`src/rtl/continuous_monitoring_system_pkg.sv`:
```
// rtl/continuous_monitoring_system_pkg.sv - shared types and constants for the CMS control port
package continuous_monitoring_system_pkg;

    localparam int CTRL_ADDR_WIDTH      = 8;
    localparam int CTRL_DATA_WIDTH      = 64;
    localparam int CLK_COUNTER_WIDTH    = 64;
    localparam int NO_OF_CTRL_REGISTERS = 11;

    localparam logic [31:0] WFI_INSTRUCTION = 32'h1050_0073;

    typedef enum logic [CTRL_ADDR_WIDTH-1:0] {
        TRIGGER_TRACE_START_ADDRESS_ENABLED       = 8'd0,
        TRIGGER_TRACE_START_ADDRESS               = 8'd1,
        TRIGGER_TRACE_END_ADDRESS_ENABLED         = 8'd2,
        TRIGGER_TRACE_END_ADDRESS                 = 8'd3,
        MONITOR_ADDRESS_RANGE_LOWER_BOUND_ENABLED = 8'd4,
        MONITOR_ADDRESS_RANGE_LOWER_BOUND         = 8'd5,
        MONITOR_ADDRESS_RANGE_UPPER_BOUND_ENABLED = 8'd6,
        MONITOR_ADDRESS_RANGE_UPPER_BOUND         = 8'd7,
        WFI_STOPPED                               = 8'd8,
        CLK_COUNTER                               = 8'd9,
        LAST_WRITE_TIMESTAMP                      = 8'd10
    } ctrl_addr_t;

    typedef struct packed {
        logic [CTRL_DATA_WIDTH-1:0] rdata;
        logic                       rvalid;
        logic                       addr_error;
    } ctrl_rsp_t;

endpackage

```
`src/rtl/cms_ctrl_regfile_if.sv`:
```
// rtl/cms_ctrl_regfile_if.sv - host control port bundle with host and responder views
interface cms_ctrl_regfile_if
    import continuous_monitoring_system_pkg::*;
#(
    parameter int ADDR_WIDTH = CTRL_ADDR_WIDTH,
    parameter int DATA_WIDTH = CTRL_DATA_WIDTH
);
    logic [ADDR_WIDTH-1:0] ctrl_addr;
    logic [DATA_WIDTH-1:0] ctrl_wdata;
    logic                  ctrl_write_enable;
    logic                  ctrl_read_enable;
    logic [DATA_WIDTH-1:0] ctrl_rdata;
    logic                  ctrl_rvalid;
    logic                  ctrl_addr_error;

    modport master (
        output ctrl_addr, ctrl_wdata, ctrl_write_enable, ctrl_read_enable,
        input  ctrl_rdata, ctrl_rvalid, ctrl_addr_error
    );

    modport slave (
        input  ctrl_addr, ctrl_wdata, ctrl_write_enable, ctrl_read_enable,
        output ctrl_rdata, ctrl_rvalid, ctrl_addr_error
    );
endinterface

```
`src/rtl/cms_clk_counter.sv`:
```
// rtl/cms_clk_counter.sv - free-running wrap-around cycle counter with load and freeze
module cms_clk_counter #(
    parameter int WIDTH = 64
) (
    input  logic             clk,
    input  logic             rst_n,
    input  logic             load,
    input  logic [WIDTH-1:0] load_value,
    input  logic             freeze,
    output logic [WIDTH-1:0] count
);

    // A host load takes priority even while frozen so software can rebase the counter.
    always_ff @(posedge clk or negedge rst_n) begin
        if (!rst_n) begin
            count <= '0;
        end else if (load) begin
            count <= load_value;
        end else if (!freeze) begin
            count <= count + WIDTH'(1);
        end
    end

endmodule

```
`src/rtl/cms_ctrl_regfile.sv`:
```
// rtl/cms_ctrl_regfile.sv - CMS control register file: trigger/range config, counter, WFI flag
module cms_ctrl_regfile
    import continuous_monitoring_system_pkg::*;
#(
    parameter int ADDR_WIDTH    = CTRL_ADDR_WIDTH,
    parameter int DATA_WIDTH    = CTRL_DATA_WIDTH,
    parameter int CNT_WIDTH     = CLK_COUNTER_WIDTH,
    parameter bit FREEZE_ON_WFI = 1'b1
) (
    input  logic                  clk,
    input  logic                  rst_n,
    cms_ctrl_regfile_if.slave     ctrl,
    input  logic [31:0]           instr,
    input  logic                  instr_valid,
    output logic                  trace_start_en,
    output logic                  trace_end_en,
    output logic [DATA_WIDTH-1:0] trace_start_addr,
    output logic [DATA_WIDTH-1:0] trace_end_addr,
    output logic                  range_lower_en,
    output logic                  range_upper_en,
    output logic [DATA_WIDTH-1:0] range_lower,
    output logic [DATA_WIDTH-1:0] range_upper,
    output logic                  wfi_stopped,
    output logic [CNT_WIDTH-1:0]  clk_counter
);

    logic                  addr_defined;
    ctrl_addr_t            reg_sel;
    logic                  wr;
    logic                  rd;
    logic                  wfi_set;
    logic                  counter_load;
    logic [CNT_WIDTH-1:0]  last_write_ts;
    logic [DATA_WIDTH-1:0] rdata_mux;
    ctrl_rsp_t             rsp_d;
    ctrl_rsp_t             rsp_q;

    assign addr_defined = ctrl.ctrl_addr < ADDR_WIDTH'(NO_OF_CTRL_REGISTERS);
    assign reg_sel      = ctrl_addr_t'(CTRL_ADDR_WIDTH'(ctrl.ctrl_addr));
    assign wr           = ctrl.ctrl_write_enable && addr_defined;
    assign rd           = ctrl.ctrl_read_enable && addr_defined;
    assign wfi_set      = instr_valid && (instr == WFI_INSTRUCTION);
    assign counter_load = wr && (reg_sel == CLK_COUNTER);

    cms_clk_counter #(
        .WIDTH (CNT_WIDTH)
    ) u_clk_counter (
        .clk        (clk),
        .rst_n      (rst_n),
        .load       (counter_load),
        .load_value (CNT_WIDTH'(ctrl.ctrl_wdata)),
        .freeze     (FREEZE_ON_WFI && wfi_stopped),
        .count      (clk_counter)
    );

    always_ff @(posedge clk or negedge rst_n) begin
        if (!rst_n) begin
            trace_start_en   <= 1'b0;
            trace_end_en     <= 1'b0;
            trace_start_addr <= '0;
            trace_end_addr   <= '0;
            range_lower_en   <= 1'b0;
            range_upper_en   <= 1'b0;
            range_lower      <= '0;
            range_upper      <= '0;
        end else if (wr) begin
            case (reg_sel)
                TRIGGER_TRACE_START_ADDRESS_ENABLED:       trace_start_en   <= ctrl.ctrl_wdata[0];
                TRIGGER_TRACE_START_ADDRESS:               trace_start_addr <= ctrl.ctrl_wdata;
                TRIGGER_TRACE_END_ADDRESS_ENABLED:         trace_end_en     <= ctrl.ctrl_wdata[0];
                TRIGGER_TRACE_END_ADDRESS:                 trace_end_addr   <= ctrl.ctrl_wdata;
                MONITOR_ADDRESS_RANGE_LOWER_BOUND_ENABLED: range_lower_en   <= ctrl.ctrl_wdata[0];
                MONITOR_ADDRESS_RANGE_LOWER_BOUND:         range_lower      <= ctrl.ctrl_wdata;
                MONITOR_ADDRESS_RANGE_UPPER_BOUND_ENABLED: range_upper_en   <= ctrl.ctrl_wdata[0];
                MONITOR_ADDRESS_RANGE_UPPER_BOUND:         range_upper      <= ctrl.ctrl_wdata;
                default: ;
            endcase
        end
    end

    // Timestamp covers every defined write, including the ignored one to the timestamp itself.
    always_ff @(posedge clk or negedge rst_n) begin
        if (!rst_n) begin
            last_write_ts <= '0;
        end else if (wr) begin
            last_write_ts <= clk_counter;
        end
    end

    always_ff @(posedge clk or negedge rst_n) begin
        if (!rst_n) begin
            wfi_stopped <= 1'b0;
        end else if (wfi_set) begin
            wfi_stopped <= 1'b1;
        end else if (wr && (reg_sel == WFI_STOPPED)) begin
            wfi_stopped <= ctrl.ctrl_wdata[0];
        end
    end

    always_comb begin
        rdata_mux = '0;
        case (reg_sel)
            TRIGGER_TRACE_START_ADDRESS_ENABLED:       rdata_mux = DATA_WIDTH'(trace_start_en);
            TRIGGER_TRACE_START_ADDRESS:               rdata_mux = trace_start_addr;
            TRIGGER_TRACE_END_ADDRESS_ENABLED:         rdata_mux = DATA_WIDTH'(trace_end_en);
            TRIGGER_TRACE_END_ADDRESS:                 rdata_mux = trace_end_addr;
            MONITOR_ADDRESS_RANGE_LOWER_BOUND_ENABLED: rdata_mux = DATA_WIDTH'(range_lower_en);
            MONITOR_ADDRESS_RANGE_LOWER_BOUND:         rdata_mux = range_lower;
            MONITOR_ADDRESS_RANGE_UPPER_BOUND_ENABLED: rdata_mux = DATA_WIDTH'(range_upper_en);
            MONITOR_ADDRESS_RANGE_UPPER_BOUND:         rdata_mux = range_upper;
            WFI_STOPPED:                               rdata_mux = DATA_WIDTH'(wfi_stopped);
            CLK_COUNTER:                               rdata_mux = DATA_WIDTH'(clk_counter);
            LAST_WRITE_TIMESTAMP:                      rdata_mux = DATA_WIDTH'(last_write_ts);
            default:                                   rdata_mux = '0;
        endcase
    end

    // Read and write share one address, so a bad address yields one error pulse.
    always_comb begin
        rsp_d            = '0;
        rsp_d.rdata      = rd ? CTRL_DATA_WIDTH'(rdata_mux) : '0;
        rsp_d.rvalid     = ctrl.ctrl_read_enable;
        rsp_d.addr_error = (ctrl.ctrl_write_enable || ctrl.ctrl_read_enable) && !addr_defined;
    end

    always_ff @(posedge clk or negedge rst_n) begin
        if (!rst_n) begin
            rsp_q <= '0;
        end else begin
            rsp_q <= rsp_d;
        end
    end

    assign ctrl.ctrl_rdata      = DATA_WIDTH'(rsp_q.rdata);
    assign ctrl.ctrl_rvalid     = rsp_q.rvalid;
    assign ctrl.ctrl_addr_error = rsp_q.addr_error;

endmodule

```
`src/flat_wrapper.sv`:
```
// flat-port wrapper written by rule: the top's interface ports become plain ports
module cms_ctrl_regfile_flat import continuous_monitoring_system_pkg::*;
#(
    parameter int ADDR_WIDTH    = CTRL_ADDR_WIDTH,
    parameter int DATA_WIDTH    = CTRL_DATA_WIDTH,
    parameter int CNT_WIDTH     = CLK_COUNTER_WIDTH,
    parameter bit FREEZE_ON_WFI = 1'b1
)
  (clk, rst_n, instr, instr_valid, trace_start_en, trace_end_en, trace_start_addr, trace_end_addr, range_lower_en, range_upper_en, range_lower, range_upper, wfi_stopped, clk_counter, ctrl_ctrl_addr, ctrl_ctrl_wdata, ctrl_ctrl_write_enable, ctrl_ctrl_read_enable, ctrl_ctrl_rdata, ctrl_ctrl_rvalid, ctrl_ctrl_addr_error);
  cms_ctrl_regfile_if #(.ADDR_WIDTH(ADDR_WIDTH), .DATA_WIDTH(DATA_WIDTH)) ctrl_i ();
  input  logic clk;
  input  logic rst_n;
  input  logic [31:0] instr;
  input  logic instr_valid;
  output logic trace_start_en;
  output logic trace_end_en;
  output logic [DATA_WIDTH-1:0] trace_start_addr;
  output logic [DATA_WIDTH-1:0] trace_end_addr;
  output logic range_lower_en;
  output logic range_upper_en;
  output logic [DATA_WIDTH-1:0] range_lower;
  output logic [DATA_WIDTH-1:0] range_upper;
  output logic wfi_stopped;
  output logic [CNT_WIDTH-1:0] clk_counter;
  input wire logic [$bits(ctrl_i.ctrl_addr)-1:0] ctrl_ctrl_addr;
  input wire logic [$bits(ctrl_i.ctrl_wdata)-1:0] ctrl_ctrl_wdata;
  input wire logic [$bits(ctrl_i.ctrl_write_enable)-1:0] ctrl_ctrl_write_enable;
  input wire logic [$bits(ctrl_i.ctrl_read_enable)-1:0] ctrl_ctrl_read_enable;
  output wire logic [$bits(ctrl_i.ctrl_rdata)-1:0] ctrl_ctrl_rdata;
  output wire logic [$bits(ctrl_i.ctrl_rvalid)-1:0] ctrl_ctrl_rvalid;
  output wire logic [$bits(ctrl_i.ctrl_addr_error)-1:0] ctrl_ctrl_addr_error;
  assign ctrl_i.ctrl_addr = ctrl_ctrl_addr;
  assign ctrl_i.ctrl_wdata = ctrl_ctrl_wdata;
  assign ctrl_i.ctrl_write_enable = ctrl_ctrl_write_enable;
  assign ctrl_i.ctrl_read_enable = ctrl_ctrl_read_enable;
  assign ctrl_ctrl_rdata = ctrl_i.ctrl_rdata;
  assign ctrl_ctrl_rvalid = ctrl_i.ctrl_rvalid;
  assign ctrl_ctrl_addr_error = ctrl_i.ctrl_addr_error;
  cms_ctrl_regfile #(.ADDR_WIDTH(ADDR_WIDTH), .DATA_WIDTH(DATA_WIDTH), .CNT_WIDTH(CNT_WIDTH), .FREEZE_ON_WFI(FREEZE_ON_WFI)) u_core (.clk(clk), .rst_n(rst_n), .ctrl(ctrl_i), .instr(instr), .instr_valid(instr_valid), .trace_start_en(trace_start_en), .trace_end_en(trace_end_en), .trace_start_addr(trace_start_addr), .trace_end_addr(trace_end_addr), .range_lower_en(range_lower_en), .range_upper_en(range_upper_en), .range_lower(range_lower), .range_upper(range_upper), .wfi_stopped(wfi_stopped), .clk_counter(clk_counter));
endmodule
```
`config.mk`:
```
export PLATFORM = asap7
export DESIGN_NAME = cms_ctrl_regfile_flat
export DESIGN_NICKNAME = d
export VERILOG_FILES = /design/src/rtl/continuous_monitoring_system_pkg.sv /design/src/rtl/cms_ctrl_regfile_if.sv /design/src/rtl/cms_clk_counter.sv /design/src/rtl/cms_ctrl_regfile.sv /design/src/flat_wrapper.sv
export SDC_FILE = /design/constraint.sdc
export NUM_CORES = 1
export LEC_CHECK = 0
export BUFFER_PORTS_ARGS = -buffer_cell BUFx4_ASAP7_75t_R
export CORE_UTILIZATION = 51
export CORNER = TC
export CTS_CLUSTER_DIAMETER = 10
export DETAILED_ROUTE_END_ITERATION = 6
export GPL_TIMING_DRIVEN = 1
export HOLD_SLACK_MARGIN = 5.0
export PLACE_DENSITY = 0.8
export SLEW_MARGIN = 40
export SYNTH_ARGS = -nofsm -noshare
export SYNTH_HDL_FRONTEND = slang
export SYNTH_SLANG_ARGS = --single-unit
```
`constraint.sdc`:
```
# times in ps, capacitances in fF
create_clock -name clk -period 340 [get_ports clk]
set_input_delay 17 -clock clk [delete_from_list [all_inputs] [get_ports clk]]
set_output_delay 17 -clock clk [all_outputs]
set_load 1 [all_outputs]
```
[Word-level counts from Yosys, hierarchy flattened]
Cells that the tools add are included.
Storage, ports and cells
  logic and storage cells: 52
  flip-flop bits (word level): 455
  output and inout port bits: 391
  bits of input ports: 109
Operators by class
  multiplexer cells: 6
  magnitude comparators: 1
  eq/ne operators: 12
  reduce and logical (&&, ||, !) cells: 18
  $add $sub $neg: 1
Operators by type and width (count)
  one-hot mux 64 bit (11 select lines): 1
  2-to-1 mux 64 bit: 3
  adder 64 x 1 -> 64 bit (second input constant): 1
  equality test 32 x 29 -> 1 bit (second input constant): 1
  equality test 8 x 3 -> 1 bit (second input constant): 4
  equality test 8 x 4 -> 1 bit (second input constant): 3
  equality test 8 x 2 -> 1 bit (second input constant): 2
  AND reduction 2 bit: 8
  equality test 8 x 1 -> 1 bit (second input constant): 1
  logical NOT 8 bit: 1
  < comparator 8 x 4 -> 1 bit (second input constant): 1
  logical AND 1 bit: 6
  2-to-1 mux 1 bit: 2
  != test 2 bit (second input constant): 1
  nonzero test 2 bit: 1
  logical NOT 1 bit: 1
  logical OR 1 bit: 1

[Logic depth before layout (Yosys ltp)]
Gate-level depths: netlist (run 1).
  depth in word-level cells: 5
  mapped depth: 9
  mapped depth without buffers: 5

[By module]
A second synthesis (run 1) with hierarchy kept.
Unflattened totals
  cell total of the unflattened synthesis: 2364
  area, all modules: 345.298 um2
By module, submodules not included
  cms_ctrl_regfile: cells an instance 1880, area each 280.913 um2, instances 1
  cms_clk_counter: cells an instance 484, area each 64.385 um2, instances 1

[Least setup slack after synthesis (run 1)]
No wires, ideal clock.
  kind: register to register
  start: register u_core.u_clk_counter.count[3]
  end: register u_core.u_clk_counter.count[59]
  path buffers: 2
  data required time: 332.2 ps
  setup slack: 21.1 ps
  data arrival time: 311.1 ps
  cell stages (with the launch flop): 8
  clock period less this slack: 318.9 ps
  path through: DFFASRHQNx1 > OR4x1 > BUFx3 > OR4x1 > BUFx2 > OR4x1 > OR3x1 > AO31x2
Between the ends
  cells in the longest elaborated chain, start to end: 3
Ends and longest elaborated chain
  start: declaration: RTL line cms_clk_counter.sv:10  | output logic [WIDTH-1:0] count
  start signal: assignment: RTL line cms_clk_counter.sv:18  | count <= load_value;
  start signal: assignment: RTL line cms_clk_counter.sv:20  | count <= count + WIDTH'(1);
  adder 64 x 1 -> 64 bit: RTL line cms_clk_counter.sv:20
  2-to-1 mux 64 bit: RTL line cms_clk_counter.sv:19  | end else if (!freeze) begin
  2-to-1 mux 64 bit: RTL line cms_clk_counter.sv:17  | end else if (load) begin
No other way between the ends. The select of a mux whose other input is x is not followed.
A chain may end at the register's enable or synchronous reset.

[Final worst setup path (run 1)]
  start: register u_core.u_clk_counter.count[33]
  end: register u_core.u_clk_counter.count[58]
Same word-level chain as after synthesis.

==> impl_metrics.json, run 1 <==
{
  "final-setup-viol-count": 0,
  "syn_to_final_growth_pct": 35.1,
  "synthAdderAreaFrac": 0,
  "whs_ps": 11.3,
  "port_buffers": 499,
  "cp-startpoint": "u_core.u_clk_counter.count[33]$_DFFE_PN0P_",
  "cts_tree": "built",
  "hold_violations": 0,
  "clock_path_buffers": 3,
  "rows": 94,
  "max-cap-violations": 0,
  "routed_wl_microns": 10300,
  "synth_area_sq_um": 335,
  "dr_total_vias": 28845,
  "min_period_ps": 339,
  "layout_common_cells": "BUFx4, DFFASRHQNx1, TIEHIx1, INVx1, BUFx2",
  "worstHoldStart": "ctrl_ctrl_addr[6]",
  "synth.top_cell.area_share": 0.516,
  "syn_area_per_cell_sq_um": 0.148,
  "cp_max_fo": 6,
  "synth-warning-count": 1,
  "ant_nets": 0,
  "critPathArrivalTime_ps": 417,
  "drt_iter0_markers": 985,
  "wire_per_inst_microns": 2.68,
  "layout-drive-gt1-share": 0.397,
  "cts_root_buf": "BUFx8",
  "grt_pass1_wl_microns": 15300,
  "layout_commonest_cell": "BUFx4",
  "n_fill_cell": 3011,
  "skew_ps": 14.2,
  "dieArea_sq_um": 762,
  "slew_headroom": 0.383,
  "synth_xor_area_frac": 0.0141,
  "power_density_mw_per_mm2": 6970,
  "finalInstanceArea_sq_um": 452,
  "yosysTopAreaCell": "DFFASRHQNx1",
  "globalplace.congestion": 0.622,
  "grt_setup_unrepaired": "true",
  "antennaDiodeCount": 0,
  "netlist_instances": 2262,
  "synth_comb_area_leader": "compound AO/OA/AOI/OAI gates",
  "synth_area_leaders": "DFFASRHQNx1, AO21x1, OA222x2",
  "crit-reg2reg-launch": "u_core.u_clk_counter.count[33]$_DFFE_PN0P_",
  "crit_required_ps": 418,
  "clock.fmax_mhz": 2950,
  "yosys.area_share.simple": 0.160,
  "outcome": "completed",
  "worst_skew_pair.late_latency_ps": 104,
  "synth_compound_area_frac": 0.222,
  "cts_sinks": 455,
  "fin_cells": 3828,
  "die_w_microns": 27.6,
  "cts_buffers": 27,
  "nets": 3681,
  "grt_pass1_vias": 26464,
  "placedCellCount": 3424,
  "slew_viol_final": 0,
  "num_io_pins": 500,
  "min_period_over_period": 0.998,
  "ir_drop_v": 0.00409,
  "track_usage": 0.157,
  "start_kind": "flop",
  "grt_max_degree": 74,
  "h-tree-depth": 1,
  "hold_path.class": "primary input to flop",
  "worstSetupEndpointType": "flop",
  "grt_overflow": 0,
  "p_leak_nw": 429,
  "placedInstanceArea_sq_um": 414,
  "fin_tns_setup_ps": 0,
  "synth_seq_cells": 455,
  "vias_per_cell": 7.54,
  "hpwl_microns": 7260,
  "worstSetupPathType": "flop to flop",
  "initial_core_util": 0.516,
  "core_area_sq_um": 648,
  "drcViolationCount": 0,
  "die_height_microns": 27.6,
  "yosysSeqAreaShare": 0.516,
  "drt-pass1-iter-count": 4,
  "worstMarginPinSlew_ps": 197,
  "clk_pin_slew_ps": 18,
  "yosys.cell_types.count": 36
}
power by group:
group | leakage [nW] | internal, mW | switching [mW]
registers | 80.8 | 1.31 | 0.0677
clock network | 16.9 | 0.617 | 0.611
logic | 332 | 0.289 | 0.259
cells in the mapped netlist:
master,count
DFFASRHQNx1,455
XNOR2x2,25
NAND2x1,71
AND4x1,8
OR4x2,1
AOI21x1,66
OA21x2,76
OR2x2,25
NOR3x1,9
AND5x1,3
OA222x2,127
INVx1,407
AOI211x1,3
OA211x2,1
TIEHIx1,1
OR5x2,1
OAI22x1,2
AO211x2,1
BUFx4f,1
XNOR2x1,4
BUFx2,116
AO22x2,2
AND3x1,6
NOR2x1,212
BUFx6f,2
OR5x1,23
OAI21x1,20
AO21x1,305
OA22x2,1
OA31x2,2
AO22x1,9
BUFx3,35
AND2x2,109
OR4x1,61
AO31x2,18
OR3x1,54
final cells by class:
| class | count | area [sq um] | area share |
|---|---|---|---|
| Inverter | 407 | 17.8 | 0.0394 |
| Clock inverter | 13 | 2.03 | 0.00448 |
| Multi-Input combinational cell | 1245 | 132 | 0.293 |
| Sequential cell | 455 | 172 | 0.382 |
| Clock buffer | 36 | 9.55 | 0.0211 |
| Tie cell | 455 | 19.9 | 0.0440 |
| Tap cell | 236 | 6.88 | 0.0152 |
| Timing Repair Buffer | 981 | 91.0 | 0.201 |
flip-flops by register name, summed over array words and instances, names as in the netlist:
signal	cells
u_core.trace_start_en	1
u_core.range_upper	64
u_core.ctrl.ctrl_rdata	64
u_core.wfi_stopped	1
u_core.range_lower	64
u_core.trace_end_en	1
u_core.last_write_ts	64
u_core.ctrl.ctrl_addr_error	1
u_core.trace_start_addr	64
u_core.u_clk_counter.count	64
u_core.range_lower_en	1
u_core.trace_end_addr	64
u_core.ctrl.ctrl_rvalid	1
u_core.range_upper_en	1
cell families after synthesis:
group | after synthesis
other | 1
buffers and inverters | 561
XOR/XNOR | 29
flip-flops | 455
AO/OA/AOI/OAI | 633
AND/OR/NAND/NOR | 583
critical path, cell delays in order, from the launching register on:
cell,delay (ps)
DFFASRHQNx1,80
OR3x1,54
OR4x2,63
BUFx3,30
NOR3x1,21
AO31x2,25
AO22x1,21
BUFx2,18
per-layer routing:
layer | wire (microns) | vias up | global-route usage | share of wire
M6 | 1 | 0 | 0 | 0.000097
M7 | 0 | - | 0 | 0
M4 | 1720 | 414 | 0.0485 | 0.17
M2 | 3030 | 15590 | 0.357 | 0.29
M3 | 5150 | 3095 | 0.334 | 0.50
M5 | 376 | 2 | 0.0326 | 0.037
M1 | - | 9744 | - | -
stage by stage:
step	power [mW]	setup WS, ps	utilization
6_report	3.15	0.599	0.697
5_1_grt	3.22	-0.0994	0.697
4_1_cts	3.14	2.98	0.697
3_5_place_dp	1.89	2.54	0.639
3_3_place_gp	1.88	9.55	0.639
2_1_floorplan	1.69	21.1	-
path summary, 6_finish.rpt:
| path | endpoint | slack, ps | cells past startpoint |
|---|---|---|---|
| max | u_core.u_clk_counter.count[58]$_DFFE_PN0P_ | 0.6 | 7 |
| min | u_core.trace_start_en$_DFFE_PN0P_ | 11 | 5 |
| max reg2reg | u_core.u_clk_counter.count[58]$_DFFE_PN0P_ | 0.6 | 7 |
| min reg2reg | u_core.last_write_ts[38]$_DFFE_PN0P_ | 70 | 2 |
| max in group asynchronous | u_core.range_upper[1]$_DFFE_PN0P_ | 164 | 8 |
| min in group asynchronous | u_core.last_write_ts[10]$_DFFE_PN0P_ | 17 | 6 |
repair_timing:
action / 4_1_cts / 5_1_grt
pin swaps: 0 / 2
endpoints found under the setup margin: 12 / 4
setup buffers: 0 / 1
hold buffers: 352 / 2
hold endpoints to repair: 784 / 4
Power figures use the tool's default switching activity.
==> inputs of run 2 (changes only) <==
- CORE_MARGIN: unset -> 1
- PLACE_DENSITY: 0.8 -> 0.79
- SYNTH_HIERARCHICAL: unset -> 1
- SYNTH_MINIMUM_KEEP_SIZE: unset -> 0
==> run 2 against run 1 <==
  * Sequential power rose by 6%
  * Fmax rose by 0.87%
  * Largest power group unchanged
  * Clock skew fell by 2.1 ps
==> impl_metrics.json, run 2 <==
{
  "final-setup-viol-count": 0,
  "ff2ff_path_depth": 5,
  "crit-reg2reg-launch": "u_core/u_clk_counter/count[3]$_DFFE_PN0P_",
  "ir_drop_v": 0.00632,
  "vias_per_cell": 7.66,
  "worstSetupEndpointType": "flop",
  "n_fill_cell": 3197,
  "nets": 3775,
  "synth_ff_type": "DFFASRHQNx1",
  "core_area_sq_um": 673,
  "hold_path.class": "primary input to flop",
  "worstMarginPinSlew_ps": 187,
  "slew_viol_final": 0,
  "die_w_microns": 28.0,
  "dp_slack_ps": -0.551,
  "port_buffers": 499,
  "outcome": "completed",
  "crit_family": "simple AND/OR/NAND/NOR gates",
  "power_density_mw_per_mm2": 6960,
  "netlist_instances": 2364,
  "timing.rr.end": "u_core/u_clk_counter/count[27]$_DFFE_PN0P_",
  "layout_commonest_cell": "BUFx4",
  "crit_required_ps": 415,
  "grt_pass1_wl_microns": 16200,
  "syn_to_final_growth_pct": 33.8,
  "cts_tree": "built",
  "crit_top_cell": "OR4x2",
  "cp_slowest_cell": "OR5x1",
  "clock_path_buffers": 3,
  "synthMostInstantiatedCell": "DFFASRHQNx1",
  "dieArea_sq_um": 785,
  "grt_max_degree": 111,
  "synth_area_leaders": "DFFASRHQNx1, OA21x2, NAND2x1",
  "layout_common_cells": "BUFx4, DFFASRHQNx1, TIEHIx1, INVx1, BUFx2",
  "critPathMaxStageDelay_ps": 67,
  "syn_area_per_cell_sq_um": 0.146,
  "clk_pin_slew_ps": 18,
  "setup_slack_ps": 3.52,
  "routed_wl_microns": 11100,
  "fin_cells": 3924,
  "drcViolationCount": 0,
  "r2r_slack_ps": 4,
  "synth_area_sq_um": 345,
  "max-cap-violations": 0,
  "slew_headroom": 0.414,
  "synth_seq_cells": 455,
  "path_cells": "OR5x1 > OR4x2 > OR4x2 > NAND2x1 > AO31x2",
  "cts_root_buf": "BUFx8",
  "cts_buffers": 27,
  "grt_overflow": 0,
  "rows": 96,
  "critPathArrivalTime_ps": 412,
  "wire_per_inst_microns": 2.84,
  "min_path_cells": 5,
  "min_period_over_period": 0.990,
  "cp_max_fo": 7,
  "drt_iter0_markers": 781,
  "finalPower_mw": 3.22,
  "layout-drive-gt1-share": 0.415,
  "p_leak_nw": 448,
  "ys_top_cells_by_count": "DFFASRHQNx1, INVx1, OA21x2",
  "start_kind": "flop",
  "drt-pass1-iter-count": 5,
  "worstSetupPathType": "flop to flop",
  "synth-warning-count": 34,
  "die_height_microns": 28.0,
  "crit_buf_inv": 0,
  "cts_sinks": 455,
  "finalInstanceArea_sq_um": 462,
  "yosysTopAreaCell": "DFFASRHQNx1",
  "h-tree-depth": 1,
  "initial_core_util": 0.513,
  "skew_ps": 12.1,
  "hold_violations": 0,
  "clock.fmax_mhz": 2970,
  "async_reset_ff_frac": 1.00,
  "grt_pass1_vias": 26635,
  "placedCellCount": 3539,
  "synth.top_cell.area_share": 0.500,
  "whs_endpoint": "u_core/range_upper[37]$_DFFE_PN0P_",
  "yosysSeqAreaShare": 0.500,
  "yosys.cell_types.count": 39,
  "hpwl_microns": 7960,
  "num_io_pins": 500,
  "worst_skew_pair.late_latency_ps": 102,
  "globalplace.congestion": 0.629,
  "dr_total_vias": 30042,
  "min_period_ps": 336,
  "worstHoldStart": "ctrl_ctrl_wdata[37]",
  "fin_tns_setup_ps": 0,
  "antennaDiodeCount": 0,
  "ant_nets": 0,
  "track_usage": 0.164,
  "placedInstanceArea_sq_um": 424
}
-- run 2: cell types whose count changed in the layout (fill, tap and decap cells not counted), moves of 35 or more --
cell,delta
OA21x2,+230
NAND2x1,+211
AO21x1,-173
NOR2x1,-129
OA222x2,-84
AND2x2,-67
OA22x2,+48
OAI22x1,+35
-- run 2: repair_timing --
| item | 4_1_cts | 5_1_grt |
|---|---|---|
| setup buffers | 0 | 5 |
| hold buffers | 325 | 6 |
| pin swaps | 0 | 4 |
| setup endpoints to repair | 7 | 12 |
| endpoints found under the hold margin | 515 | 8 |
-- run 2: layout make-up --
type | count | area (sq um) | share of cell area
Multi-Input combinational cell | 1325 | 141 | 0.305
Clock buffer | 38 | 9.56 | 0.0207
Tap cell | 241 | 7.03 | 0.0152
Inverter | 427 | 18.7 | 0.0405
Clock inverter | 8 | 1.91 | 0.00413
Timing Repair Buffer | 975 | 91.6 | 0.198
Tie cell | 455 | 19.9 | 0.0431
Sequential cell | 455 | 172 | 0.373
-- run 2: how the worst max path moves through the flow --
stage                                               from                                    endpoint  slack, ps  depth (start not counted)
3_3_place_gp   u_core/u_clk_counter/count[4]$_DFFE_PN0P_  u_core/u_clk_counter/count[42]$_DFFE_PN0P_        0.1                          5
6_report       u_core/u_clk_counter/count[3]$_DFFE_PN0P_  u_core/u_clk_counter/count[27]$_DFFE_PN0P_          4                          5
2_1_floorplan                          ctrl_ctrl_addr[1]  u_core/u_clk_counter/count[46]$_DFFE_PN0P_        0.2                         11
3_5_place_dp   u_core/u_clk_counter/count[4]$_DFFE_PN0P_  u_core/u_clk_counter/count[27]$_DFFE_PN0P_       -0.6                          5
5_1_grt        u_core/u_clk_counter/count[3]$_DFFE_PN0P_  u_core/u_clk_counter/count[32]$_DFFE_PN0P_         -1                          7
4_1_cts        u_core/u_clk_counter/count[4]$_DFFE_PN0P_  u_core/u_clk_counter/count[27]$_DFFE_PN0P_        0.4                          5
-- run 2: routing by layer --
layer	track usage	wire [microns]	vias to the layer above
M1	-	-	10025
M2	0.375	3390	16373
M3	0.341	5490	3238
M4	0.0613	1900	402
M5	0.0286	346	4
M6	0	5	0
M7	0	0	-
-- run 2: through the flow --
stage	hold WS, ps	util
2_1_floorplan	-4.16	-
3_5_place_dp	32.6	0.630
4_1_cts	5.04	0.683
6_report	8.23	0.686
5_1_grt	5.09	0.686
3_3_place_gp	32.6	0.630
-- run 2: report_power, final --
part           leakage [nW]  switching, mW  total, mW  internal [mW]
combinational           347          0.264      0.558          0.294
sequential             83.9         0.0855       1.45           1.37
clock                  16.2          0.598       1.20          0.606
total                   448          0.947       3.22           2.27
-- run 2: cell families after synthesis --
kind of cell,after synthesis,synth area share
compound gates,735,0.248
xor+xnor,10,0.00464
buf+inv,582,0.0931
flops,455,0.500
other cells,2,0.000253
simple gates,580,0.154
-- run 2: worst register-to-register path, stage delays in order, from the launching register on --
cell	delay (ps)
DFFASRHQNx1	63
OR5x1	67
OR4x2	64
OR4x2	69
NAND2x1	24
AO31x2	24
==> inputs of run 3 (changes only) <==
- ABC_AREA: unset -> 1
==> run 3 against run 2 <==
  * Setup slack better by 6.0 ps
  * Final area is 5.9% higher
  * First-iteration DRC count is 37% lower
  * Synthesized cell count is 13% higher
  * Critical endpoint is now u_core/u_clk_counter/count[41]$_DFFE_PN0P_
  * Highest routed layer is now M7
==> impl_metrics.json, run 3 <==
{
  "outcome": "completed",
  "finalPower_mw": 3.23,
  "core_area_sq_um": 719,
  "layout_common_cells": "INVx1, BUFx4, DFFASRHQNx1, TIEHIx1, BUFx2",
  "max-cap-violations": 0,
  "cts_setup_buffers": 0,
  "cts_sinks": 455,
  "power_density_mw_per_mm2": 6610,
  "die_w_microns": 29.0,
  "r2r_slack_ps": 21,
  "track_usage": 0.148,
  "ir_drop_v": 0.00611,
  "dieArea_sq_um": 838,
  "nets": 4129,
  "yosysTopAreaCell": "DFFASRHQNx1",
  "antennaDiodeCount": 0,
  "worst_skew_pair.late_latency_ps": 98,
  "crit_required_ps": 427,
  "clock_path_buffers": 3,
  "swShare": 0.322,
  "p_sw_mw": 1.04,
  "grt_pass1_wl_microns": 15700,
  "syn_area_per_cell_sq_um": 0.139,
  "worstSetupEndpointType": "flop",
  "p_int_mw": 2.19,
  "hold_path.class": "primary input to flop",
  "die_height_microns": 29.0,
  "h-tree-depth": 1,
  "p_leak_nw": 460,
  "drt-pass1-iter-count": 4,
  "yosysSeqAreaShare": 0.465,
  "cts_tree": "built",
  "cts_root_buf": "BUFx8",
  "layout-drive-gt1-share": 0.340,
  "n_fill_cell": 3552,
  "power_frac_seq": 0.439,
  "fin_tns_setup_ps": 0,
  "grt_pass1_vias": 27639,
  "syn_to_final_growth_pct": 32.0,
  "synth_area_leaders": "DFFASRHQNx1, NAND2x1, NOR2x1",
  "synth.top_cell.area_share": 0.465,
  "layout_commonest_cell": "INVx1",
  "setup_slack_ps": 9.56,
  "grt_overflow": 0,
  "grt_setup_unrepaired": "false",
  "rows": 99,
  "synth_ff_type": "DFFASRHQNx1",
  "synthMostInstantiatedCell": "INVx1",
  "grt_max_degree": 125,
  "skew_ps": 10.2,
  "hold_violations": 0,
  "wire_per_inst_microns": 2.45,
  "async_reset_ff_frac": 1.00,
  "port_buffers": 499,
  "initial_core_util": 0.516,
  "worstMarginPinSlew_ps": 175,
  "final-setup-viol-count": 0,
  "drcViolationCount": 0,
  "routed_wl_microns": 10500,
  "seq_area_sq_um": 172,
  "slew_headroom": 0.453,
  "min_period_over_period": 0.972,
  "hpwl_microns": 7600,
  "pwr-share-clk": 0.365,
  "drt_iter0_markers": 492,
  "dp_slack_ps": 27.2,
  "whs_ps": 9.67,
  "synth-warning-count": 34,
  "clk_pin_slew_ps": 17,
  "multi_input_area_sq_um": 162,
  "slew_viol_final": 0,
  "power_frac_comb": 0.196,
  "cts_buffers": 26,
  "netlist_instances": 2668,
  "min_period_ps": 330,
  "fin_util": 0.680,
  "critPathArrivalTime_ps": 417,
  "num_io_pins": 500,
  "ant_nets": 0,
  "worstSetupPathType": "primary input to flop",
  "ys_top_cells_by_count": "INVx1, DFFASRHQNx1, NAND2x1",
  "start_kind": "primary input",
  "cp_max_fo": 27,
  "yosys.cell_types.count": 34,
  "clock.fmax_mhz": 3030,
  "dr_total_vias": 30078,
  "synth_area_sq_um": 371,
  "vias_per_cell": 7.02,
  "globalplace.congestion": 0.603,
  "synth_seq_cells": 455
}
## run 3: cell count changes after synthesis, sizes merged, moves of 34 or more
| cell | previous run | this run |
|---|---|---|
| NOR2 | 84 | 284 |
| NAND2 | 282 | 390 |
| OA21 | 306 | 201 |
| AOI22 | 20 | 97 |
| OA22 | 49 | 1 |
| OR4 | 64 | 2 |
| OR3 | 37 | 3 |
| OAI22 | 37 | 103 |
| OA222 | 43 | 0 |
| OAI21 | 27 | 127 |
| INV | 427 | 543 |
## run 3: layout make-up
| class | count | area share |
|---|---|---|
| timing repair buffer | 1005 | 0.190 |
| multi-input combinational | 1534 | 0.331 |
| tap | 248 | 0.0148 |
| clock inverter | 11 | 0.00244 |
| clock buffer | 35 | 0.0192 |
| inverter | 543 | 0.0491 |
| tie | 455 | 0.0407 |
| sequential | 455 | 0.353 |
## run 3: kinds of logic (layout without fill, tap and decap cells)
group,after synthesis,after routing,share of synthesized area
buf+inv,677,1594,0.0976
flops,455,455,0.465
xor+xnor,17,17,0.00744
compound gates,754,754,0.240
simple gates,763,763,0.190
other cells,2,455,0.000236
## run 3: final timing paths
kind | start | endpoint | cells after the start
hold / removal | ctrl_ctrl_wdata[29] | u_core/trace_start_addr[29]$_DFFE_PN0P_ | 5
max in group asynchronous | rst_n | u_core/ctrl.ctrl_rdata[32]$_DFF_PN0_ | 9
hold reg to reg | u_core/range_lower_en$_DFFE_PN0P_ | u_core/range_lower_en$_DFFE_PN0P_ | 2
setup / recovery | ctrl_ctrl_addr[6] | u_core/u_clk_counter/count[41]$_DFFE_PN0P_ | 16
setup reg to reg | u_core/u_clk_counter/count[0]$_DFFE_PN0P_ | u_core/u_clk_counter/count[45]$_DFFE_PN0P_ | 8
min in group asynchronous | rst_n | u_core/trace_start_en$_DFFE_PN0P_ | 6
## run 3: repair_timing
item,4_1_cts,5_1_grt
setup endpoints to repair,0,0
hold buffers,410,2
hold endpoints to repair,621,2
## run 3: metrics by stage
stage | area (sq um) | cells
6_report | 489 | 4286
5_1_grt | 489 | 4286
4_1_cts | 488 | 4282
3_5_place_dp | 448 | 3826
3_3_place_gp | 448 | 3826
2_1_floorplan | 391 | 3121
## run 3: power by group through the flow
stage | combinational (mW) | clock [mW] | sequential [mW]
2_1_floorplan | 0.358 | 0 | 1.44
3_3_place_gp | 0.553 | 0 | 1.45
3_5_place_dp | 0.559 | 0 | 1.45
4_1_cts | 0.626 | 1.17 | 1.42
5_1_grt | 0.665 | 1.22 | 1.42
6_report | 0.633 | 1.18 | 1.42
## run 3: critical path, cell delays in order
cell and delay, ps:
BUFx2 15, BUFx4 25, BUFx2 22, NOR2x2 9, BUFx2 21, NAND2x2 13, BUFx2 29, INVx5 17
AND3x1 39, AND2x4 33, NOR2x1 19, BUFx3 50, AOI22x1 32, BUFx2 26, OAI21x1 10, BUFx2 19
## run 3: per-layer routing
metal | up-vias | global-route usage | wire length (microns)
M1 | 10637 | - | -
M2 | 16592 | 0.337 | 3390
M3 | 2477 | 0.318 | 5340
M4 | 368 | 0.0418 | 1440
M5 | 2 | 0.0276 | 345
M6 | 2 | 0 | 0
M7 | - | 0.000870 | 7
